--- src/rtl/control_sequencer_if.sv ---
// Control bundle between the main sequencer and the datapath/memory/FPU side.
// master = sequencer (drives enables), slave = datapath side (drives code and completions).
interface control_sequencer_if;
    logic [31:0] code;
    logic        mem_ready;
    logic        fpu_done;
    logic        branch_taken;
    logic        ir_write;
    logic        imem_req;
    logic        dmem_req;
    logic        dmem_we;
    logic        fpu_start;
    logic        pc_write;
    logic [1:0]  pc_sel;
    logic        reg_write;
    logic        freg_write;
    logic        trap;
    logic [2:0]  state;

    modport master (
        input  code, mem_ready, fpu_done, branch_taken,
        output ir_write, imem_req, dmem_req, dmem_we, fpu_start, pc_write,
               pc_sel, reg_write, freg_write, trap, state
    );

    modport slave (
        output code, mem_ready, fpu_done, branch_taken,
        input  ir_write, imem_req, dmem_req, dmem_we, fpu_start, pc_write,
               pc_sel, reg_write, freg_write, trap, state
    );
endinterface

--- src/rtl/control_sequencer.sv ---
// Multi-cycle FETCH/DECODE/EXECUTE/MEM/WRITEBACK control FSM for the RV64F core.
// Optional CTRL_PERF_COUNTERS_EN adds free-running cycle and retired-instruction counters.
module control_sequencer #(
    parameter int FPU_TIMEOUT = 64,
    parameter int CNT_W       = 64
) (
    input  logic                 clk,
    input  logic                 rst_n,
    control_sequencer_if.master  bus
`ifdef CTRL_PERF_COUNTERS_EN
    ,
    output logic [CNT_W-1:0]     cycle_cnt,
    output logic [CNT_W-1:0]     instret_cnt
`endif
);

    typedef enum logic [2:0] {
        S_FETCH     = 3'd0,
        S_DECODE    = 3'd1,
        S_EXECUTE   = 3'd2,
        S_MEM       = 3'd3,
        S_WRITEBACK = 3'd4,
        S_TRAP      = 3'd7
    } state_t;

    localparam logic [31:0] INT_MASK    = 32'h0000_7070;
    localparam logic [31:0] FP_MASK     = 32'h001F_0000;
    localparam logic [31:0] LS_MASK     = 32'h0000_0303;
    localparam logic [31:0] STORE_MASK  = 32'h0000_0300;
    localparam logic [31:0] NOP_MASK    = 32'h1000_0008;
    localparam logic [31:0] BRANCH_MASK = 32'h0100_0000;
    localparam logic [31:0] JALR_MASK   = 32'h0200_0000;
    localparam logic [31:0] JAL_MASK    = 32'h0800_0000;
    localparam logic [31:0] SUPPORTED   = INT_MASK | FP_MASK | LS_MASK | NOP_MASK
                                        | BRANCH_MASK | JALR_MASK | JAL_MASK;
    localparam logic [31:0] INT_WB_MASK = INT_MASK | 32'h0000_0001 | JALR_MASK | JAL_MASK;
    localparam logic [31:0] FP_WB_MASK  = FP_MASK | 32'h0000_0002;
    localparam logic [7:0]  FPU_LAST    = 8'(FPU_TIMEOUT - 1);

    state_t      state_reg;
    logic [31:0] code_q_reg;
    logic [7:0]  fpu_cnt_reg;

    logic [31:0] code;
    logic        code_ok;
    logic        is_nop;
    logic        fp_q, ls_q, store_q, branch_q, jal_q, jalr_q, int_wb_q, fp_wb_q;

    logic        ir_write, imem_req, dmem_req, dmem_we, fpu_start, pc_write;
    logic [1:0]  pc_sel;
    logic        reg_write, freg_write;

    assign code = bus.code;

    // Unsupported classes (including AMO, bit 11) fall outside SUPPORTED and trap.
    assign code_ok = (code != 32'd0) && ((code & (code - 32'd1)) == 32'd0)
                   && ((code & SUPPORTED) != 32'd0);
    assign is_nop  = (code & NOP_MASK) != 32'd0;

    assign fp_q     = (code_q_reg & FP_MASK)     != 32'd0;
    assign ls_q     = (code_q_reg & LS_MASK)     != 32'd0;
    assign store_q  = (code_q_reg & STORE_MASK)  != 32'd0;
    assign branch_q = (code_q_reg & BRANCH_MASK) != 32'd0;
    assign jal_q    = (code_q_reg & JAL_MASK)    != 32'd0;
    assign jalr_q   = (code_q_reg & JALR_MASK)   != 32'd0;
    assign int_wb_q = (code_q_reg & INT_WB_MASK) != 32'd0;
    assign fp_wb_q  = (code_q_reg & FP_WB_MASK)  != 32'd0;

    always_ff @(posedge clk or negedge rst_n) begin
        if (!rst_n) begin
            state_reg   <= S_FETCH;
            code_q_reg  <= 32'd0;
            fpu_cnt_reg <= 8'd0;
        end else begin
            case (state_reg)
                S_FETCH: begin
                    if (bus.mem_ready) state_reg <= S_DECODE;
                end
                S_DECODE: begin
                    code_q_reg  <= code;
                    fpu_cnt_reg <= 8'd0;
                    if (!code_ok)    state_reg <= S_TRAP;
                    else if (is_nop) state_reg <= S_FETCH;
                    else             state_reg <= S_EXECUTE;
                end
                S_EXECUTE: begin
                    if (fp_q) begin
                        // A done on the final allowed cycle still completes normally.
                        if (bus.fpu_done)                state_reg <= S_WRITEBACK;
                        else if (fpu_cnt_reg == FPU_LAST) state_reg <= S_TRAP;
                        fpu_cnt_reg <= fpu_cnt_reg + 8'd1;
                    end else if (ls_q) begin
                        state_reg <= S_MEM;
                    end else if (branch_q) begin
                        state_reg <= S_FETCH;
                    end else begin
                        state_reg <= S_WRITEBACK;
                    end
                end
                S_MEM: begin
                    if (bus.mem_ready) state_reg <= store_q ? S_FETCH : S_WRITEBACK;
                end
                S_WRITEBACK: state_reg <= S_FETCH;
                S_TRAP:      state_reg <= S_TRAP;
                default:     state_reg <= S_TRAP;
            endcase
        end
    end

    // Enables are forced low while rst_n is asserted so a dropped request never leaks out.
    always_comb begin
        ir_write   = 1'b0;
        imem_req   = 1'b0;
        dmem_req   = 1'b0;
        dmem_we    = 1'b0;
        fpu_start  = 1'b0;
        pc_write   = 1'b0;
        pc_sel     = 2'b00;
        reg_write  = 1'b0;
        freg_write = 1'b0;
        if (rst_n) begin
            case (state_reg)
                S_FETCH: begin
                    imem_req = 1'b1;
                    ir_write = bus.mem_ready;
                end
                S_DECODE: begin
                    pc_write = code_ok && is_nop;
                end
                S_EXECUTE: begin
                    if (fp_q) begin
                        fpu_start = (fpu_cnt_reg == 8'd0);
                    end else if (branch_q) begin
                        pc_write = 1'b1;
                        pc_sel   = bus.branch_taken ? 2'b01 : 2'b00;
                    end
                end
                S_MEM: begin
                    dmem_req = 1'b1;
                    dmem_we  = store_q;
                    pc_write = store_q && bus.mem_ready;
                end
                S_WRITEBACK: begin
                    pc_write   = 1'b1;
                    reg_write  = int_wb_q;
                    freg_write = fp_wb_q && !int_wb_q;
                    if (jal_q)       pc_sel = 2'b10;
                    else if (jalr_q) pc_sel = 2'b11;
                end
                default: ;
            endcase
        end
    end

    assign bus.ir_write   = ir_write;
    assign bus.imem_req   = imem_req;
    assign bus.dmem_req   = dmem_req;
    assign bus.dmem_we    = dmem_we;
    assign bus.fpu_start  = fpu_start;
    assign bus.pc_write   = pc_write;
    assign bus.pc_sel     = pc_sel;
    assign bus.reg_write  = reg_write;
    assign bus.freg_write = freg_write;
    assign bus.trap       = (state_reg == S_TRAP);
    assign bus.state      = state_reg;

`ifdef CTRL_PERF_COUNTERS_EN
    logic [CNT_W-1:0] cycle_cnt_reg;
    logic [CNT_W-1:0] instret_cnt_reg;

    always_ff @(posedge clk or negedge rst_n) begin
        if (!rst_n) begin
            cycle_cnt_reg   <= '0;
            instret_cnt_reg <= '0;
        end else if (state_reg != S_TRAP) begin
            cycle_cnt_reg <= cycle_cnt_reg + 1'b1;
            if (pc_write) instret_cnt_reg <= instret_cnt_reg + 1'b1;
        end
    end

    assign cycle_cnt   = cycle_cnt_reg;
    assign instret_cnt = instret_cnt_reg;
`endif

endmodule
--- src/flat_wrapper.sv ---
// flat-port wrapper written by rule: the top's interface ports become plain ports
module control_sequencer_flat 
#(
    parameter int FPU_TIMEOUT = 64,
    parameter int CNT_W       = 64
)
  (clk, rst_n, bus_code, bus_mem_ready, bus_fpu_done, bus_branch_taken, bus_ir_write, bus_imem_req, bus_dmem_req, bus_dmem_we, bus_fpu_start, bus_pc_write, bus_pc_sel, bus_reg_write, bus_freg_write, bus_trap, bus_state);
  control_sequencer_if bus_i ();
  input  logic clk;
  input  logic rst_n;
  input wire logic [$bits(bus_i.code)-1:0] bus_code;
  input wire logic [$bits(bus_i.mem_ready)-1:0] bus_mem_ready;
  input wire logic [$bits(bus_i.fpu_done)-1:0] bus_fpu_done;
  input wire logic [$bits(bus_i.branch_taken)-1:0] bus_branch_taken;
  output wire logic [$bits(bus_i.ir_write)-1:0] bus_ir_write;
  output wire logic [$bits(bus_i.imem_req)-1:0] bus_imem_req;
  output wire logic [$bits(bus_i.dmem_req)-1:0] bus_dmem_req;
  output wire logic [$bits(bus_i.dmem_we)-1:0] bus_dmem_we;
  output wire logic [$bits(bus_i.fpu_start)-1:0] bus_fpu_start;
  output wire logic [$bits(bus_i.pc_write)-1:0] bus_pc_write;
  output wire logic [$bits(bus_i.pc_sel)-1:0] bus_pc_sel;
  output wire logic [$bits(bus_i.reg_write)-1:0] bus_reg_write;
  output wire logic [$bits(bus_i.freg_write)-1:0] bus_freg_write;
  output wire logic [$bits(bus_i.trap)-1:0] bus_trap;
  output wire logic [$bits(bus_i.state)-1:0] bus_state;
  assign bus_i.code = bus_code;
  assign bus_i.mem_ready = bus_mem_ready;
  assign bus_i.fpu_done = bus_fpu_done;
  assign bus_i.branch_taken = bus_branch_taken;
  assign bus_ir_write = bus_i.ir_write;
  assign bus_imem_req = bus_i.imem_req;
  assign bus_dmem_req = bus_i.dmem_req;
  assign bus_dmem_we = bus_i.dmem_we;
  assign bus_fpu_start = bus_i.fpu_start;
  assign bus_pc_write = bus_i.pc_write;
  assign bus_pc_sel = bus_i.pc_sel;
  assign bus_reg_write = bus_i.reg_write;
  assign bus_freg_write = bus_i.freg_write;
  assign bus_trap = bus_i.trap;
  assign bus_state = bus_i.state;
  control_sequencer #(.FPU_TIMEOUT(FPU_TIMEOUT), .CNT_W(CNT_W)) u_core (.clk(clk), .rst_n(rst_n), .bus(bus_i));
endmodule
--- config.mk ---
export PLATFORM = asap7
export DESIGN_NAME = control_sequencer_flat
export DESIGN_NICKNAME = d
export VERILOG_FILES = /design/src/rtl/control_sequencer_if.sv /design/src/rtl/control_sequencer.sv /design/src/flat_wrapper.sv
export SDC_FILE = /design/constraint.sdc
export NUM_CORES = 1
export LEC_CHECK = 0
export ABC_AREA = 0
export BUFFER_PORTS_ARGS = -buffer_cell BUFx2_ASAP7_75t_R
export CORE_MARGIN = 1.5
export CORE_UTILIZATION = 60
export CORNER = BC
export CTS_BUF_LIST = BUFx8_ASAP7_75t_R
export DETAILED_ROUTE_END_ITERATION = 7
export PLACE_DENSITY = 0.88
export REMOVE_ABC_BUFFERS = 1
export SYNTH_ARGS = -nofsm -noshare
export SYNTH_HDL_FRONTEND = slang
export SYNTH_SLANG_ARGS = --single-unit
--- constraint.sdc ---
# times in ps, capacitances in fF
create_clock -name clk -period 630 [get_ports clk]
set_input_delay 0 -clock clk [delete_from_list [all_inputs] [get_ports clk]]
set_output_delay 0 -clock clk [all_outputs]
set_load 3 [all_outputs]
==> impl_metrics.csv <==
group,metric,value,unit
status,status,"finished clean",
floorplan,dieArea,114,um2
sta,tightest_slew,108,ps
floorplan,die_x,10.7,um
cts,clk_latency,36,ps
sta,fmax,3.70,GHz
worst_hold_path,hold_path_class,"input pin to flip-flop",
cells_and_area,diodes,0,
logic_synthesis,syn_area,35.5,um2
route,drc,0,
sta,slew_headroom,66.3,%
sta,finalMaxSlewViolations,0,
place,port-buffer-count,50,
logic_synthesis,synthAdderAreaFrac,1.11,%
cts,cts_hold_buf,33,
route,finalWirelength,872,um
global_routing,grt_pass1_wl,1410,um
route,post_drt_via_cell_ratio,7.37,
logic_synthesis,synth_cells,284,
worst_setup_path,required,630,ps
logic_synthesis,ys.flop_type,"DFFASRHQNx1",
logic_synthesis,yosysWarnings,1,
route,wl_m3,429,um
floorplan,core,58.0,um2
worst_setup_path,start_kind,"input pin",
place,placed_cell_area,41.0,um2
logic_synthesis,synth_xor_area_share,1.81,%
floorplan,rows,28,
floorplan,initial_core_util,61.2,%
cts,htreeDepth,2,
floorplan,dieHeight,10.7,um
cts,path_clk_slew,10,ps
cells_and_area,largest_reg_flops,18,
place,finalWeightedCongestion,0.558,
logic_synthesis,synth_compound_area_share,20.1,%
logic_synthesis,synthSimpleGateAreaFrac,41.1,%
worst_setup_path,critPathKind,"input pin to primary output",
worst_setup_path,rr_worst_depth,7,
job,cap_violations,0,
worst_hold_path,hold_depth,3,
logic_synthesis,synth_comb_area_leader,"simple AND/OR/NAND/NOR gates",
global_routing,grt_max_degree,33,
route,ant_nets,0,
cts,clock_sinks,29,
cells_and_area,fin_area,44.5,um2
global_routing,grt_pass1_vias,3031,
power_and_ir_drop,power.density,2980,nW/um2
logic_synthesis,async_flop_share,100,%
cts,cts_tree,"done",
worst_hold_path,holdCritStartpoint,"bus_code[6]",
sta,rsz0062_at_grt,"false",
cts,clock_path_buffers,2,
route,wl_m4,112,um
logic_synthesis,ys_ff_latch,29,
worst_setup_path,arrival,270,ps
cts,cts_setup_buffers,0,
cells_and_area,fillers,315,
cts,numCtsBuffers,5,
sta,min_period,270,ps
sta,fin_crit_sh,42.9,%
worst_hold_path,worst_hold_path.endpoint,"u_core.code_q_reg[6]",
cts,ctsResizeCount,0,
worst_setup_path,cp_max_fo,10,
route,highest_layer,"M5",
route,dr.pass1.iters,3,
logic_synthesis,yosysSeqAreaShare,31.0,%
power_and_ir_drop,ir_drop,0.000926,V
route,drt_first_iter_violations,125,
place,dp_hpwl,652,um
cts,cts-root-buf,"BUFx8",
logic_synthesis,syn_area_per_cell,0.125,um2
sta,hold_viol_final,0,
route,wl_per_cell,1.95,um
worst_setup_path,end_kind,"primary output",
global_routing,grtUsageTotal,9.51,%
power_and_ir_drop,p_leak,25.3,nW
worst_setup_path,r2r_slack,373,ps
cells_and_area,nNetsFinal,427,
worst_setup_path,reg2reg_to,"u_core.fpu_cnt_reg[7]",
floorplan,ioPinCount,51,
cells_and_area,drive_gt1_share,40.4,%
route,vias,3295,
logic_synthesis,synth_cell_types,32,
sta,setup_tns,0,ps
sta,final-setup-viol-count,0,
cells_and_area,area_growth,25.4,%
global_routing,globalRouteOverflowTotal,0,
worst_setup_path,reg2reg_from,"u_core.bus.state[0]",
sta,finClkSkew,1.87,ps
route,wirelength_m2,299,um
-- critical path: stages --
cell and delay, ps:
BUFx2 11, BUFx2 21, OR5x1 42, OR5x1 44, OR4x1 29, AO221x1 24
OR4x2 34, OR5x1 35, AOI21x1 10, BUFx2 17
-- power by group --
| part | switching, mW | internal [mW] |
|---|---|---|
| clock | 0.0257 | 0.0372 |
| sequential | 0 | 0.0397 |
| combinational | 0.0162 | 0.0139 |
-- cells in the final DEF, fill, tap and decap left out, drive strengths merged --
master / instances
OA31: 3
OR5: 11
BUF: 88
AND5: 3
OAI21: 3
OA211: 5
AOI211: 1
AOI21: 2
AO32: 3
DFFASRHQN: 29
OR2: 16
OA22: 2
AND2: 19
NOR3: 2
INV: 20
XNOR2: 1
AO221: 3
AND4: 6
MAJ: 3
NOR2: 21
NAND2: 6
OR3: 22
XOR2: 3
AO22: 2
OR4: 34
OA21: 14
TIEHI: 29
AND3: 13
AO21: 27
-- routing by layer --
metal,vias to the layer above,global-route usage (%)
M1,1256,-
M2,1721,20.5
M3,291,19.7
M4,27,2.91
M5,0,3.01
M6,0,0
M7,-,0
-- layout make-up --
type                    instances  area, um2  share of cell area, %
clock inverters                 3      0.160                  0.361
clock buffers                   5      0.875                   1.97
repair buffers                 83       6.05                   13.6
tie cells                      29       1.27                   2.85
inverters                      17      0.744                   1.67
multi-input cells             225       22.7                   51.1
flip-flops and latches         29       11.0                   24.7
well taps                      56       1.63                   3.67
-- Yosys cell counts (2+ instances only) --
cell type / n / share of area (%)
AND2x2: 19 / 4.7
AND3x1: 13 / 3.2
AND4x1: 6 / 1.7
AND5x1: 3 / 0.99
AO21x1: 27 / 6.7
AO221x1: 3 / 1.2
AO22x1: 2 / 0.74
AO32x1: 3 / 0.99
AOI21x1: 2 / 0.66
BUFx2: 11 / 2.3
DFFASRHQNx1: 29 / 31
INVx1: 17 / 2.1
MAJx2: 3 / 1.1
NAND2x1: 6 / 1.5
NOR2x1: 21 / 5.2
NOR3x1: 2 / 0.90
OA211x2: 5 / 1.6
OA21x2: 14 / 4.0
OA22x2: 2 / 0.82
OA31x2: 3 / 1.8
OAI21x1: 3 / 0.99
OR2x2: 15 / 3.7
OR3x1: 22 / 5.4
OR4x1: 32 / 9.2
OR4x2: 2 / 0.66
OR5x1: 11 / 3.6
XOR2x2: 3 / 1.4
-- through the flow --
step                util (%)  instances  hold slack, ps  setup WS, ps  power (mW)
floorplan                  -        300           -16.9           381      0.0525
global placement        70.8        406            19.8           377      0.0656
detailed placement      70.8        406            20.3           373      0.0657
CTS                     76.7        447           0.689           362       0.132
global route            76.7        447            1.49           354       0.136
finish                  76.7        447            1.40           360       0.133
-- cells by family after synthesis --
kind of cell,Yosys count
adders and majority gates,3
xor gates and xnor gates,4
buffers and inverters,29
AOI/OAI and AO/OA,65
and+or+nand+nor,153
DFF,29
other,1
-- worst max-delay path by stage --
| stage | startpoint | end | slack, ps | depth (start not counted) |
|---|---|---|---|---|
| after floorplan | u_core.bus.state[0] | u_core.fpu_cnt_reg[7] | 381 | 7 |
| after global placement | u_core.bus.state[0] | u_core.fpu_cnt_reg[7] | 377 | 7 |
| after detailed placement | bus_code[6] | bus_pc_write | 373 | 9 |
| after CTS | bus_code[6] | bus_pc_write | 362 | 10 |
| after global routing | bus_code[6] | bus_pc_write | 354 | 10 |
| final | bus_code[6] | bus_pc_write | 360 | 10 |
Power figures use the tool's default switching activity.
